==> src/rtl/uma_and_seq_if.sv <==
// uma_and_seq_if: operand/randomness/result handshake bundle for the masked AND gadget
interface uma_and_seq_if #(parameter int SHARES = 3);
  logic              in_valid, in_ready, rand_valid, rand_ack, out_valid, out_ready;
  logic [SHARES-1:0] a_shares, b_shares, out_shares;
  logic [SHARES-2:0] rand_bits;
  modport master (
    output in_valid, a_shares, b_shares, rand_bits, rand_valid, out_ready,
    input  in_ready, rand_ack, out_valid, out_shares
  );
  modport slave (
    input  in_valid, a_shares, b_shares, rand_bits, rand_valid, out_ready,
    output in_ready, rand_ack, out_valid, out_shares
  );
endinterface

==> src/rtl/uma_and_seq.sv <==
// uma_and_seq: handshaked SHARES-share masked AND, one cross-product rotation accumulated per cycle
module uma_and_seq #(
  parameter int SHARES = 3
) (
  input logic          clk,
  input logic          rst_n,
  uma_and_seq_if.slave bus
);
  localparam int KW = $clog2(SHARES + 1);
  typedef enum logic [1:0] {IDLE, ACCUM, DONE} state_t;
  state_t                        r_state, w_next;
  logic [KW-1:0]                 r_k;
  logic [SHARES-1:0]             r_a, r_b, r_acc, w_term;
  logic [SHARES-1:0][SHARES-1:0] w_rot;
  logic                          w_in_ready, w_accept;
  // w_rot[d][i] = a_i & b_{(i+d) mod SHARES}; indices fold at elaboration
  for (genvar d = 0; d < SHARES; d++) begin : g_rot
    for (genvar i = 0; i < SHARES; i++) begin : g_bit
      assign w_rot[d][i] = r_a[i] & r_b[(i + d) % SHARES];
    end
  end
  always_comb begin
    w_term = '0;
    for (int d = 0; d < SHARES; d++)
      if (r_k == KW'(SHARES - d)) w_term = w_rot[d];
  end
  assign w_in_ready = (r_state == IDLE) | ((r_state == DONE) & bus.out_ready);
  // rst_n gating keeps rand_ack low while reset is held
  assign w_accept       = bus.in_valid & bus.rand_valid & w_in_ready & rst_n;
  assign bus.in_ready   = w_in_ready;
  assign bus.rand_ack   = w_accept;
  assign bus.out_valid  = (r_state == DONE);
  assign bus.out_shares = r_acc;
  always_comb begin
    w_next = r_state;
    if (w_accept) w_next = ACCUM;
    else if (r_state == ACCUM && r_k == KW'(SHARES)) w_next = DONE;
    else if (r_state == DONE && bus.out_ready) w_next = IDLE;
  end
  always_ff @(posedge clk or negedge rst_n) begin
    if (!rst_n) begin
      r_state <= IDLE;
      r_k     <= '0;
      r_a     <= '0;
      r_b     <= '0;
      r_acc   <= '0;
    end else begin
      r_state <= w_next;
      if (w_accept) begin
        r_a   <= bus.a_shares;
        r_b   <= bus.b_shares;
        r_acc <= {^bus.rand_bits, bus.rand_bits};
        r_k   <= KW'(1);
      end else if (r_state == ACCUM) begin
        r_acc <= r_acc ^ w_term;
        if (r_k != KW'(SHARES)) r_k <= r_k + KW'(1);
      end
    end
  end
endmodule

==> src/flat_wrapper.sv <==
// flat-port wrapper written by rule: the top's interface ports become plain ports
module uma_and_seq_flat 
#(
  parameter int SHARES = 3
)
  (clk, rst_n, bus_in_valid, bus_a_shares, bus_b_shares, bus_rand_bits, bus_rand_valid, bus_out_ready, bus_in_ready, bus_rand_ack, bus_out_valid, bus_out_shares);
  uma_and_seq_if #(.SHARES(SHARES)) bus_i ();
  input logic clk;
  input logic rst_n;
  input wire logic [$bits(bus_i.in_valid)-1:0] bus_in_valid;
  input wire logic [$bits(bus_i.a_shares)-1:0] bus_a_shares;
  input wire logic [$bits(bus_i.b_shares)-1:0] bus_b_shares;
  input wire logic [$bits(bus_i.rand_bits)-1:0] bus_rand_bits;
  input wire logic [$bits(bus_i.rand_valid)-1:0] bus_rand_valid;
  input wire logic [$bits(bus_i.out_ready)-1:0] bus_out_ready;
  output wire logic [$bits(bus_i.in_ready)-1:0] bus_in_ready;
  output wire logic [$bits(bus_i.rand_ack)-1:0] bus_rand_ack;
  output wire logic [$bits(bus_i.out_valid)-1:0] bus_out_valid;
  output wire logic [$bits(bus_i.out_shares)-1:0] bus_out_shares;
  assign bus_i.in_valid = bus_in_valid;
  assign bus_i.a_shares = bus_a_shares;
  assign bus_i.b_shares = bus_b_shares;
  assign bus_i.rand_bits = bus_rand_bits;
  assign bus_i.rand_valid = bus_rand_valid;
  assign bus_i.out_ready = bus_out_ready;
  assign bus_in_ready = bus_i.in_ready;
  assign bus_rand_ack = bus_i.rand_ack;
  assign bus_out_valid = bus_i.out_valid;
  assign bus_out_shares = bus_i.out_shares;
  uma_and_seq #(.SHARES(SHARES)) u_core (.clk(clk), .rst_n(rst_n), .bus(bus_i));
endmodule
==> config.mk <==
export PLATFORM = asap7
export DESIGN_NAME = uma_and_seq_flat
export DESIGN_NICKNAME = d
export VERILOG_FILES = /design/src/rtl/uma_and_seq_if.sv /design/src/rtl/uma_and_seq.sv /design/src/flat_wrapper.sv
export SDC_FILE = /design/constraint.sdc
export NUM_CORES = 1
export LEC_CHECK = 0
export ABC_CLOCK_PERIOD_IN_PS = 1040
export BUFFER_PORTS_ARGS = -buffer_cell BUFx2_ASAP7_75t_R
export CORE_UTILIZATION = 33
export CORNER = WC
export CTS_CLUSTER_DIAMETER = 8
export DETAILED_ROUTE_END_ITERATION = 10
export GPL_TIMING_DRIVEN = 1
export PLACE_DENSITY = 0.6
export SYNTH_ARGS = -nofsm -noshare
export SYNTH_HDL_FRONTEND = slang
export SYNTH_SLANG_ARGS = --single-unit
==> constraint.sdc <==
# times in ps, capacitances in fF
create_clock -name clk -period 1040 [get_ports clk]
set_input_delay 208 -clock clk [delete_from_list [all_inputs] [get_ports clk]]
set_output_delay 208 -clock clk [all_outputs]
set_load 2 [all_outputs]
# == Word-level counts from Yosys, hierarchy flattened ==
# Cells that the tools add are included.
# Widths: inputs -> output; s select.
# word_totals
regBits,13
inputBits,13
output_inout_bits,6
wordCells,46
# classes
addsub,1
eq_ne,6
n_mux,11
bitwise_logic,15
reduce_logical,8
# op_table
op,count
$mux 3,5
$and 1x1->1,13
$mux 2,6
$eq 2x2->1 const B,3
$eq 2x1->1 const B,2
$reduce_bool 2->1,2
$reduce_bool 3->1,1
$xor 3x3->3,1
$add 2x1->2 const B,1
$logic_and 1x1->1,2
$logic_not 2->1,1
$ne 2x2->1 const B,1
$reduce_and 2->1,1
$reduce_xor 2->1,1
$or 1x1->1,1

# == Logic depth before layout (Yosys ltp) ==
# Gate-level depths: netlist (run 1).
# logic_depth
ltp_word,7
depth_mapped,6
ltp_nobuf,5

# == Least setup slack after synthesis (run 1) ==
# OpenSTA, ideal clock, no wires.
# synth_path
path_type,input to output
startpoint,input bus_out_ready
endpoint,output bus_rand_ack
arrival_time_ps,323.7
required_time_ps,832.0
path_slack_ps,508.3
cell_stages,4
path_cell_list,OA21x2 -> BUFx6f -> NAND2x2 -> INVx2
# synth_between
elab_chain_len,4
# synth_rtl
item,line_no,source
start: declaration,flat_wrapper.sv:15,input wire logic [$bits(bus_i.out_ready)-1:0] bus_out_ready;
$and 1x1->1,uma_and_seq.sv:27,assign w_in_ready = (r_state == IDLE) | ((r_state == DONE) & bus.out_ready);
$or 1x1->1,uma_and_seq.sv:27,
net bus_in_ready,flat_wrapper.sv:16,output wire logic [$bits(bus_i.in_ready)-1:0] bus_in_ready;
$and 1x1->1 (2 in a row),uma_and_seq.sv:29,assign w_accept = bus.in_valid & bus.rand_valid & w_in_ready & rst_n;
end: declaration,flat_wrapper.sv:17,output wire logic [$bits(bus_i.rand_ack)-1:0] bus_rand_ack;
# The timed path passes the listed nets, and every way through them passes these cells.

# == Final worst setup path (run 1) ==
# layout_path
startpoint,input rst_n
endpoint,output bus_rand_ack
# layout_between
elab_chain_len,1
# layout_rtl
item,line_no,source
start: declaration,flat_wrapper.sv:9,input logic rst_n;
$and 1x1->1,uma_and_seq.sv:29,
# No other way between the ends.

==> impl_metrics.env, run 1 <==
export IMPL_outcome="complete, no violations"
export IMPL_core_um2=32.5
export IMPL_syn_avg_cell_area_um2=0.152
export IMPL_drt_first_pass_iters=2
export IMPL_worst_pin_slew_ps=98.7
export IMPL_ys_warn_count=1
export IMPL_die_w_um=7.77
export IMPL_peakVddDrop_v=0.00202
export IMPL_critPathSlowestCell="AND3x4"
export IMPL_synthDistinctLibCells=26
export IMPL_yosysSeqAreaShare_pct=44.9
export IMPL_antennaDiodeCount=0
export IMPL_p_leak_nw=115
export IMPL_vias_per_cell=5.28
export IMPL_final_layout_size_suffix_gt1_share_pct=42.7
export IMPL_grt_pass1_wl_um=312
export IMPL_clk_latency_ps=60
export IMPL_finalSetupViolCount=0
export IMPL_timing_slew_headroom_pct=69.2
export IMPL_cts_num_sinks=13
export IMPL_first_global_vias=731
export IMPL_cts_setup_buffers=0
export IMPL_gr_usage_all_layers_pct=4.28
export IMPL_route_detailed_drc=0
export IMPL_cts_tree="built"
export IMPL_maxCapViolations=0
export IMPL_cts_resized_gates=0
export IMPL_final_setup_tns_ps=0
export IMPL_synthSimpleGateAreaFrac_pct=18.3
export IMPL_worstSetupPathType="in2out"
export IMPL_fin_crit_ps=666
export IMPL_cp_common_cell="BUFx2"
export IMPL_postCtsHoldBufs=0
export IMPL_rows=21
export IMPL_netlist_area_um2=11.0
export IMPL_synthXorXnorAreaFrac_pct=1.46
export IMPL_synth_adder_area_share_pct=0
export IMPL_critPathMaxStageDelay_ps=67
export IMPL_cp_required_ps=832
export IMPL_clock_root_buffer="BUFx2"
export IMPL_port_buffers=18
export IMPL_layout_commonest_cell="BUFx2"
export IMPL_vias=766
export IMPL_start_kind="input pin"
export IMPL_io_pins=19
export IMPL_fmax_mhz=1500
export IMPL_slew_violations=0
export IMPL_dpl_hpwl_um=162
export IMPL_grt_max_degree=15
export IMPL_syn_to_final_growth_pct=27.2
export IMPL_numCtsBuffers=3
export IMPL_layout_nets=117
export IMPL_worst_endpoint_arrival_ps=458
export IMPL_drtIter0Drc=10
export IMPL_clk_pin_slew_ps=34
export IMPL_overflow=0
export IMPL_end_kind="output port"
export IMPL_total_power_uw=64.6
export IMPL_die_h_um=7.77
export IMPL_grt_setup_unrepaired="no"
export IMPL_netlist_instances=72
export IMPL_skew_ps=3.34
export IMPL_synth_compound_area_share_pct=28.3
export IMPL_routed_wl_um=199
export IMPL_place_gp_congestion=0.469
export IMPL_synth_comb_area_leader="compound AO/OA/AOI/OAI gates"
export IMPL_layout_common_cells="22 x BUFx2, 13 x DFFASRHQNx1, 13 x TIEHIx1, 7 x INVx1, 7 x OA21x2"
export IMPL_hold_path_class="reg2reg"
export IMPL_die_area_um2=60.3
export IMPL_finalHoldViolCount=0
export IMPL_power_density_nw_per_um2=4620
export IMPL_critPathMaxFanout=14
export IMPL_period_share_pct=64.1
export IMPL_ant_nets=0
export IMPL_ys_seq_elements=13
export IMPL_avgRoutedWirePerCell_um=1.37
export IMPL_start_util_pct=33.8
export IMPL_crit_chain="BUFx2, AND3x4, NAND2x2, INVx2, BUFx2"
export IMPL_h_tree_depth=1
export IMPL_cts_buffer_depth=2
worst max-delay path: cells and delay by family:
family / cells / cell delay (ps)
buf+inv: 3 / 138
simple gates: 2 / 109
sequential cells by signal (all words and copies together) (netlist names):
| register | flops |
|---|---|
| u_core.r_b | 3 |
| u_core.r_a | 3 |
| u_core.r_k | 2 |
| u_core.bus.out_shares | 3 |
| u_core.r_state | 2 |
stage by stage:
step / setup slack, ps / hold slack (ps) / std cells / instance area, um2 / util [%]
2_1_floorplan: 508 / 99.2 / 84 / 11.5 / -
3_5_place_dp: 372 / 107 / 141 / 13.7 / 42.1
6_report: 374 / 104 / 145 / 14.0 / 43.0
4_1_cts: 371 / 105 / 145 / 14.0 / 43.0
5_1_grt: 359 / 110 / 145 / 14.0 / 43.0
3_3_place_gp: 375 / 105 / 141 / 13.7 / 42.1
cell type report:
class / count / area, um2
inverter: 8 / 0.365
fill: 175 / 18.5
tap: 42 / 1.22
clock buffer: 4 / 0.292
timing repair buffer: 18 / 1.31
sequential: 13 / 4.93
tie: 13 / 0.569
multi-input combinational: 47 / 5.28
routing by layer:
metal | track usage, % | share of wire [%] | routed length (um)
M3 | 7.97 | 45 | 90
M6 | 0 | 0 | 0
M4 | 1.89 | 9.5 | 19
M7 | 0 | 0 | 0
M2 | 9.63 | 41 | 81
M5 | 1.67 | 3.5 | 7
cell families (layout without fill, tap and decap cells):
kind of cell	count (synthesis)	count (layout)
other cells	1	13
simple gates	20	20
xor+xnor	1	1
flops	13	13
compound gates	26	26
buf+inv	11	30
Yosys cell counts:
cell	count	share of area (%)
BUFx2	1	0.66
TIEHIx1	1	0.40
OR4x1	1	0.93
NOR3x1	1	1.5
AOI211x1	1	1.6
AND3x4	1	1.9
AND3x1	1	0.80
XNOR2x2	1	1.5
OAI21x1	2	2.1
INVx1	7	2.8
OR3x1	3	2.4
DFFASRHQNx1	13	45
AO32x1	3	3.2
AOI22x1	1	1.3
INVx2	1	0.53
NAND2x2	1	1.3
OR2x2	3	2.4
BUFx6f	2	2.7
AO31x2	2	4.2
NAND2x1	4	3.2
AND2x2	2	1.6
OA21x2	7	6.5
AOI21x1	1	1.1
NOR2x1	3	2.4
AO21x1	5	4.0
OA211x2	4	4.2
power breakdown:
| group | total [mW] | internal (mW) | switching, mW |
|---|---|---|---|
| combinational | 0.0323 | 0.0177 | 0.0145 |
| clock | 0.00656 | 0.00303 | 0.00353 |
| sequential | 0.0257 | 0.0196 | 0.00611 |
| total | 0.0646 | 0.0403 | 0.0242 |
final timing paths:
check | end | slack, ps | depth (start not counted) | startpoint
min reg2reg | u_core.r_a[2] | 104 | 2 | u_core.r_a[2]
max | bus_rand_ack | 374 | 5 | rst_n
max reg2reg | u_core.r_a[1] | 681 | 5 | u_core.r_state[1]
min in group asynchronous | u_core.bus.out_shares[1] | 149 | 1 | rst_n
max in group asynchronous | u_core.r_b[0] | 861 | 1 | rst_n
min | u_core.r_a[2] | 104 | 2 | u_core.r_a[2]
Note: power is estimated with default switching activity, not from simulation.
==> run 2, diff against run 1 <==
- ABC_AREA: not set -> 1
- ABC_CLOCK_PERIOD_IN_PS: 1040 -> 635
- PLACE_DENSITY: 0.6 -> 0.59
- clock period: 1040 -> 635 ps (I/O delays scaled with it)
==> run 2 against run 1 <==
Net effect: global-route usage down 0.22 points; critical path depth shrank 1; clock skew grew 2.2 ps; critical path type unchanged; largest cell class unchanged; largest power group unchanged.
==> impl_metrics.env, run 2 <==
export IMPL_outcome="complete, no violations"
export IMPL_h_tree_depth=1
export IMPL_synth_comb_area_leader="simple AND/OR/NAND/NOR gates"
export IMPL_synthDistinctLibCells=21
export IMPL_p_leak_nw=130
export IMPL_gr_usage_all_layers_pct=4.06
export IMPL_synth_compound_area_share_pct=19.2
export IMPL_syn_avg_cell_area_um2=0.134
export IMPL_synthXorXnorAreaFrac_pct=3.94
export IMPL_syn_to_final_growth_pct=26.1
export IMPL_cts_num_sinks=13
export IMPL_start_util_pct=34.0
export IMPL_synth_commonest_cells="17 x NOR2x1, 14 x INVx1, 13 x DFFASRHQNx1"
export IMPL_final_layout_size_suffix_gt1_share_pct=26.8
export IMPL_die_area_um2=65.4
export IMPL_drt_first_pass_iters=2
export IMPL_top_layer_used="M5"
export IMPL_die_h_um=8.08
export IMPL_io_pins=19
export IMPL_dpl_hpwl_um=160
export IMPL_ys_warn_count=1
export IMPL_placed_cell_area_um2=15.1
export IMPL_postCtsHoldBufs=0
export IMPL_skew_ps=5.53
export IMPL_fin_area_um2=15.4
export IMPL_cts_resized_gates=0
export IMPL_port_buffers=18
export IMPL_ys_seq_elements=13
export IMPL_critPathMaxFanout=18
export IMPL_worst_endpoint_arrival_ps=365
export IMPL_dr_wl_m3_um=87
export IMPL_cts_tree="built"
export IMPL_grt_pass1_wl_um=339
export IMPL_synth_top_area_share_pct=40.3
export IMPL_finalSetupViolCount=0
export IMPL_timing_slew_headroom_pct=56.6
export IMPL_ant_nets=0
export IMPL_fin_crit_ps=492
export IMPL_synthArstFlopShare_pct=100
export IMPL_power_density_nw_per_um2=7780
export IMPL_grt_setup_unrepaired="no"
export IMPL_clk_pin_slew_ps=38
export IMPL_routed_wl_um=195
export IMPL_slew_violations=0
export IMPL_wl_m2_um=83
export IMPL_route_detailed_drc=0
export IMPL_hold_path_class="in2async"
export IMPL_core_um2=35.9
export IMPL_layout_nets=137
export IMPL_netlist_area_um2=12.2
export IMPL_numCtsBuffers=3
export IMPL_drtIter0Drc=9
export IMPL_synth_area_leaders="DFFASRHQNx1 40%, NOR2x1 12%, NAND2x1 6.4%"
export IMPL_end_kind="output port"
export IMPL_vias_per_cell=4.87
export IMPL_rows=22
export IMPL_dr_wl_m4_um=16
export IMPL_avgRoutedWirePerCell_um=1.17
export IMPL_first_global_vias=820
export IMPL_layout_common_cells="22 x BUFx2, 17 x NOR2x1, 14 x INVx1, 13 x DFFASRHQNx1, 13 x TIEHIx1"
export IMPL_clock_root_buffer="BUFx2"
export IMPL_yosysSeqAreaShare_pct=40.3
export IMPL_yosysTopAreaCell="DFFASRHQNx1"
export IMPL_cts_setup_buffers=0
export IMPL_start_kind="input pin"
export IMPL_netlist_instances=91
export IMPL_clk_latency_ps=62
export IMPL_final_setup_tns_ps=0
export IMPL_worstSetupPathType="in2out"
export IMPL_overflow=0
export IMPL_period_share_pct=77.6
export IMPL_synthSimpleGateAreaFrac_pct=28.9
export IMPL_peakVddDrop_v=0.00204
export IMPL_cp_required_ps=508
export IMPL_place_gp_congestion=0.458
export IMPL_fmax_mhz=2030
export IMPL_worst_pin_slew_ps=139
export IMPL_finalHoldViolCount=0
export IMPL_ys_flop_type="DFFASRHQNx1"
export IMPL_cts_buffer_depth=2
export IMPL_die_w_um=8.08
export IMPL_synth_most_common_cell="NOR2x1"
export IMPL_synth_adder_area_share_pct=0
export IMPL_antennaDiodeCount=0
export IMPL_layout_commonest_cell="BUFx2"
export IMPL_vias=814
export IMPL_maxCapViolations=0
export IMPL_grt_max_degree=19
-- run 2: final timing paths --
path	startpoint	end	slack, ps	cells after the start
max	rst_n	bus_rand_ack	143	4
max in group asynchronous	rst_n	u_core.r_a[0]	537	1
min in group clk	bus_rand_bits[0]	u_core.bus.out_shares[0]	92	3
max reg2reg	u_core.r_state[0]	u_core.bus.out_shares[2]	261	5
min reg2reg	u_core.bus.out_shares[0]	u_core.bus.out_shares[0]	110	3
min	rst_n	u_core.r_k[0]	66	1
-- run 2: power by group --
part           leakage (nW)  switching (mW)  total (mW)  internal [mW]
Sequential             30.6          0.0131      0.0462         0.0331
Combinational          95.9          0.0338      0.0626         0.0287
Clock                  3.77         0.00603      0.0110        0.00496
-- run 2: cells by family (layout without fill, tap and decap cells) --
kind of cell | after synthesis | after routing
and+or+nand+nor | 36 | 36
AOI/OAI and AO/OA | 21 | 21
buffers and inverters | 17 | 37
DFF | 13 | 13
xor gates and xnor gates | 3 | 3
other | 1 | 13
-- run 2: per-stage QoR --
stage	hold WS [ps]	util, %	worst slack, ps	power, mW	std cells
global route	66.2	42.9	126	0.126	167
detailed placement	111	42.1	139	0.110	163
CTS	66.8	42.9	138	0.121	167
floorplan	98.8	-	251	0.100	103
finish	66.1	42.9	143	0.120	167
global placement	110	42.1	142	0.110	163
-- run 2: final cells by class --
type,count,area [um2]
Inverter,15,0.671
Multi-Input combinational cell,60,6.36
Sequential cell,13,4.93
Fill cell,205,20.5
Timing Repair Buffer,18,1.31
Tie cell,13,0.569
Clock buffer,4,0.292
Tap cell,44,1.28
-- run 2: worst max-delay path, cell delays in order --
cell and delay, ps:
BUFx2 54, NAND3x1 53, NOR2x2 69, BUFx2 59
-- run 2: routing by layer --
metal	track usage [%]	vias up
M7	0	-
M6	0	0
M5	1.32	0
M4	2.45	11
M3	7.58	34
M2	8.60	433
M1	-	336
==> run 3, diff against run 2 <==
- ABC_CLOCK_PERIOD_IN_PS: 635 -> 464
- clock period: 635 -> 464 ps (I/O delays scaled with it)
==> run 3 against run 2 <==
Net effect: sequential power is 38% higher; flip-flop and latch count stayed put; worst setup slack worse by 100 ps; clock-buffer cell count is the same.
==> impl_metrics.env, run 3 (same netlist as run 2, synthesis figures left out) <==
export IMPL_die_area_um2=65.4
export IMPL_finalSetupViolCount=0
export IMPL_ant_nets=0
export IMPL_cts_resized_gates=0
export IMPL_vias=830
export IMPL_slew_violations=0
export IMPL_fin_crit_ps=426
export IMPL_cts_buffer_depth=2
export IMPL_clock_root_buffer="BUFx2"
export IMPL_final_setup_tns_ps=0
export IMPL_critPathMaxFanout=7
export IMPL_routed_wl_um=207
export IMPL_layout_commonest_cell="BUFx2"
export IMPL_p_seq_share_pct=38.6
export IMPL_end_kind="output port"
export IMPL_final_cells=169
export IMPL_clock_power_share_pct=9.3
export IMPL_postCtsHoldBufs=0
export IMPL_worst_endpoint_arrival_ps=334
export IMPL_gr_usage_all_layers_pct=4.19
export IMPL_die_w_um=8.08
export IMPL_port_buffers=18
export IMPL_cp_required_ps=371
export IMPL_peakVddDrop_v=0.00246
export IMPL_skew_ps=4.75
export IMPL_hold_depth=2
export IMPL_layout_common_cells="24 x BUFx2, 17 x NOR2x1, 14 x INVx1, 13 x DFFASRHQNx1, 13 x TIEHIx1"
export IMPL_hold_path_class="in2reg"
export IMPL_io_pins=19
export IMPL_place_ws_ps=95.4
export IMPL_grt_max_degree=14
export IMPL_start_util_pct=34.0
export IMPL_timing_slew_headroom_pct=67.5
export IMPL_critPathMaxStageDelay_ps=122
export IMPL_syn_to_final_growth_pct=27.3
export IMPL_avgRoutedWirePerCell_um=1.22
export IMPL_r2r_cells=5
export IMPL_p_int_uw=91.6
export IMPL_critPathSlowestCell="DFFASRHQNx1"
export IMPL_dr_wl_m4_um=17
export IMPL_drtIter0Drc=16
export IMPL_clk_pin_slew_ps=38
export IMPL_numCtsBuffers=3
export IMPL_drt_first_pass_iters=3
export IMPL_finalHoldViolCount=0
export IMPL_p_sw_uw=73.1
export IMPL_overflow=0
export IMPL_swShare_pct=44.4
export IMPL_place_gp_congestion=0.470
export IMPL_p_leak_nw=133
export IMPL_power_density_nw_per_um2=10600
export IMPL_maxCapViolations=0
export IMPL_wl_m2_um=84
export IMPL_h_tree_depth=1
export IMPL_outcome="complete, no violations"
export IMPL_cts_setup_buffers=0
export IMPL_final_layout_size_suffix_gt1_share_pct=28.0
export IMPL_rows=22
export IMPL_route_detailed_drc=0
export IMPL_cts_num_sinks=13
export IMPL_worstSetupPathType="reg2out"
export IMPL_grt_pass1_wl_um=345
export IMPL_clk_latency_ps=61
export IMPL_vias_per_cell=4.91
export IMPL_grt_setup_unrepaired="no"
export IMPL_p_comb_share_pct=52.2
export IMPL_die_h_um=8.08
export IMPL_dr_wl_m3_um=97
export IMPL_crit_chain="OAI21x1, NOR2x2, BUFx2"
export IMPL_dp_cells=165
export IMPL_fmax_mhz=2350
export IMPL_cts_tree="built"
export IMPL_fillers=204
export IMPL_worst_pin_slew_ps=104
export IMPL_dpl_hpwl_um=173
export IMPL_antennaDiodeCount=0
export IMPL_first_global_vias=812
export IMPL_start_kind="flip-flop"
export IMPL_setup_ws_ps=37.7
export IMPL_holdWs_ps=55.7
export IMPL_layout_nets=139
export IMPL_period_share_pct=91.9
export IMPL_core_um2=35.9
==> run 3: changes by cell type in the layout (fill, tap and decap cells not counted), sizes merged <==
cell	before	now
BUF	22	24
==> run 3: layout make-up <==
cell class	instances	area, um2	area share (%)
tie cells	13	0.569	3.66
repair buffers	20	1.46	9.37
well taps	44	1.28	8.25
multi-input cells	60	6.36	40.9
clock buffers	4	0.292	1.87
inverters	15	0.671	4.31
flip-flops and latches	13	4.93	31.7
==> run 3: critical path: cells and delay by family (launching register included) <==
family | cells | cell delay (ps)
DFF | 1 | 122
and+or+nand+nor | 1 | 51
AOI/OAI and AO/OA | 1 | 50
buffers and inverters | 1 | 49
==> run 3: metal layers <==
| metal | global-route usage (%) | part of all wire, % | vias up |
|---|---|---|---|
| M1 | - | - | 340 |
| M2 | 8.47 | 41 | 437 |
| M3 | 8.40 | 47 | 42 |
| M4 | 1.95 | 8.2 | 11 |
| M5 | 1.65 | 3.4 | 0 |
| M6 | 0 | 0 | 0 |
| M7 | 0 | 0 | - |
==> run 3: path summary, 6_finish.rpt <==
kind / startpoint / endpoint / slack [ps]
max in group asynchronous: rst_n / u_core.r_b[0] / 371
max reg2reg: u_core.r_state[1] / u_core.r_b[1] / 94
max: u_core.r_state[1] / bus_rand_ack / 38
min in group asynchronous: rst_n / u_core.bus.out_shares[0] / 63
min: bus_a_shares[0] / u_core.r_a[0] / 56
min reg2reg: u_core.bus.out_shares[1] / u_core.bus.out_shares[1] / 110
==> run 3: power groups by stage <==
stage | clock network (mW) | registers, mW | logic, mW
2_1_floorplan | 0 | 0.0624 | 0.0751
3_3_place_gp | 0 | 0.0643 | 0.0857
3_5_place_dp | 0 | 0.0644 | 0.0870
4_1_cts | 0.0156 | 0.0638 | 0.0872
5_1_grt | 0.0164 | 0.0647 | 0.0914
6_report | 0.0153 | 0.0636 | 0.0861
==> run 3: metrics by stage <==
stage	total power, mW	cell area [um2]	utilization, %
6_report	0.165	15.6	43.3
5_1_grt	0.173	15.6	43.3
4_1_cts	0.167	15.6	43.3
3_5_place_dp	0.151	15.3	42.5
3_3_place_gp	0.150	15.3	42.5
2_1_floorplan	0.137	12.7	-
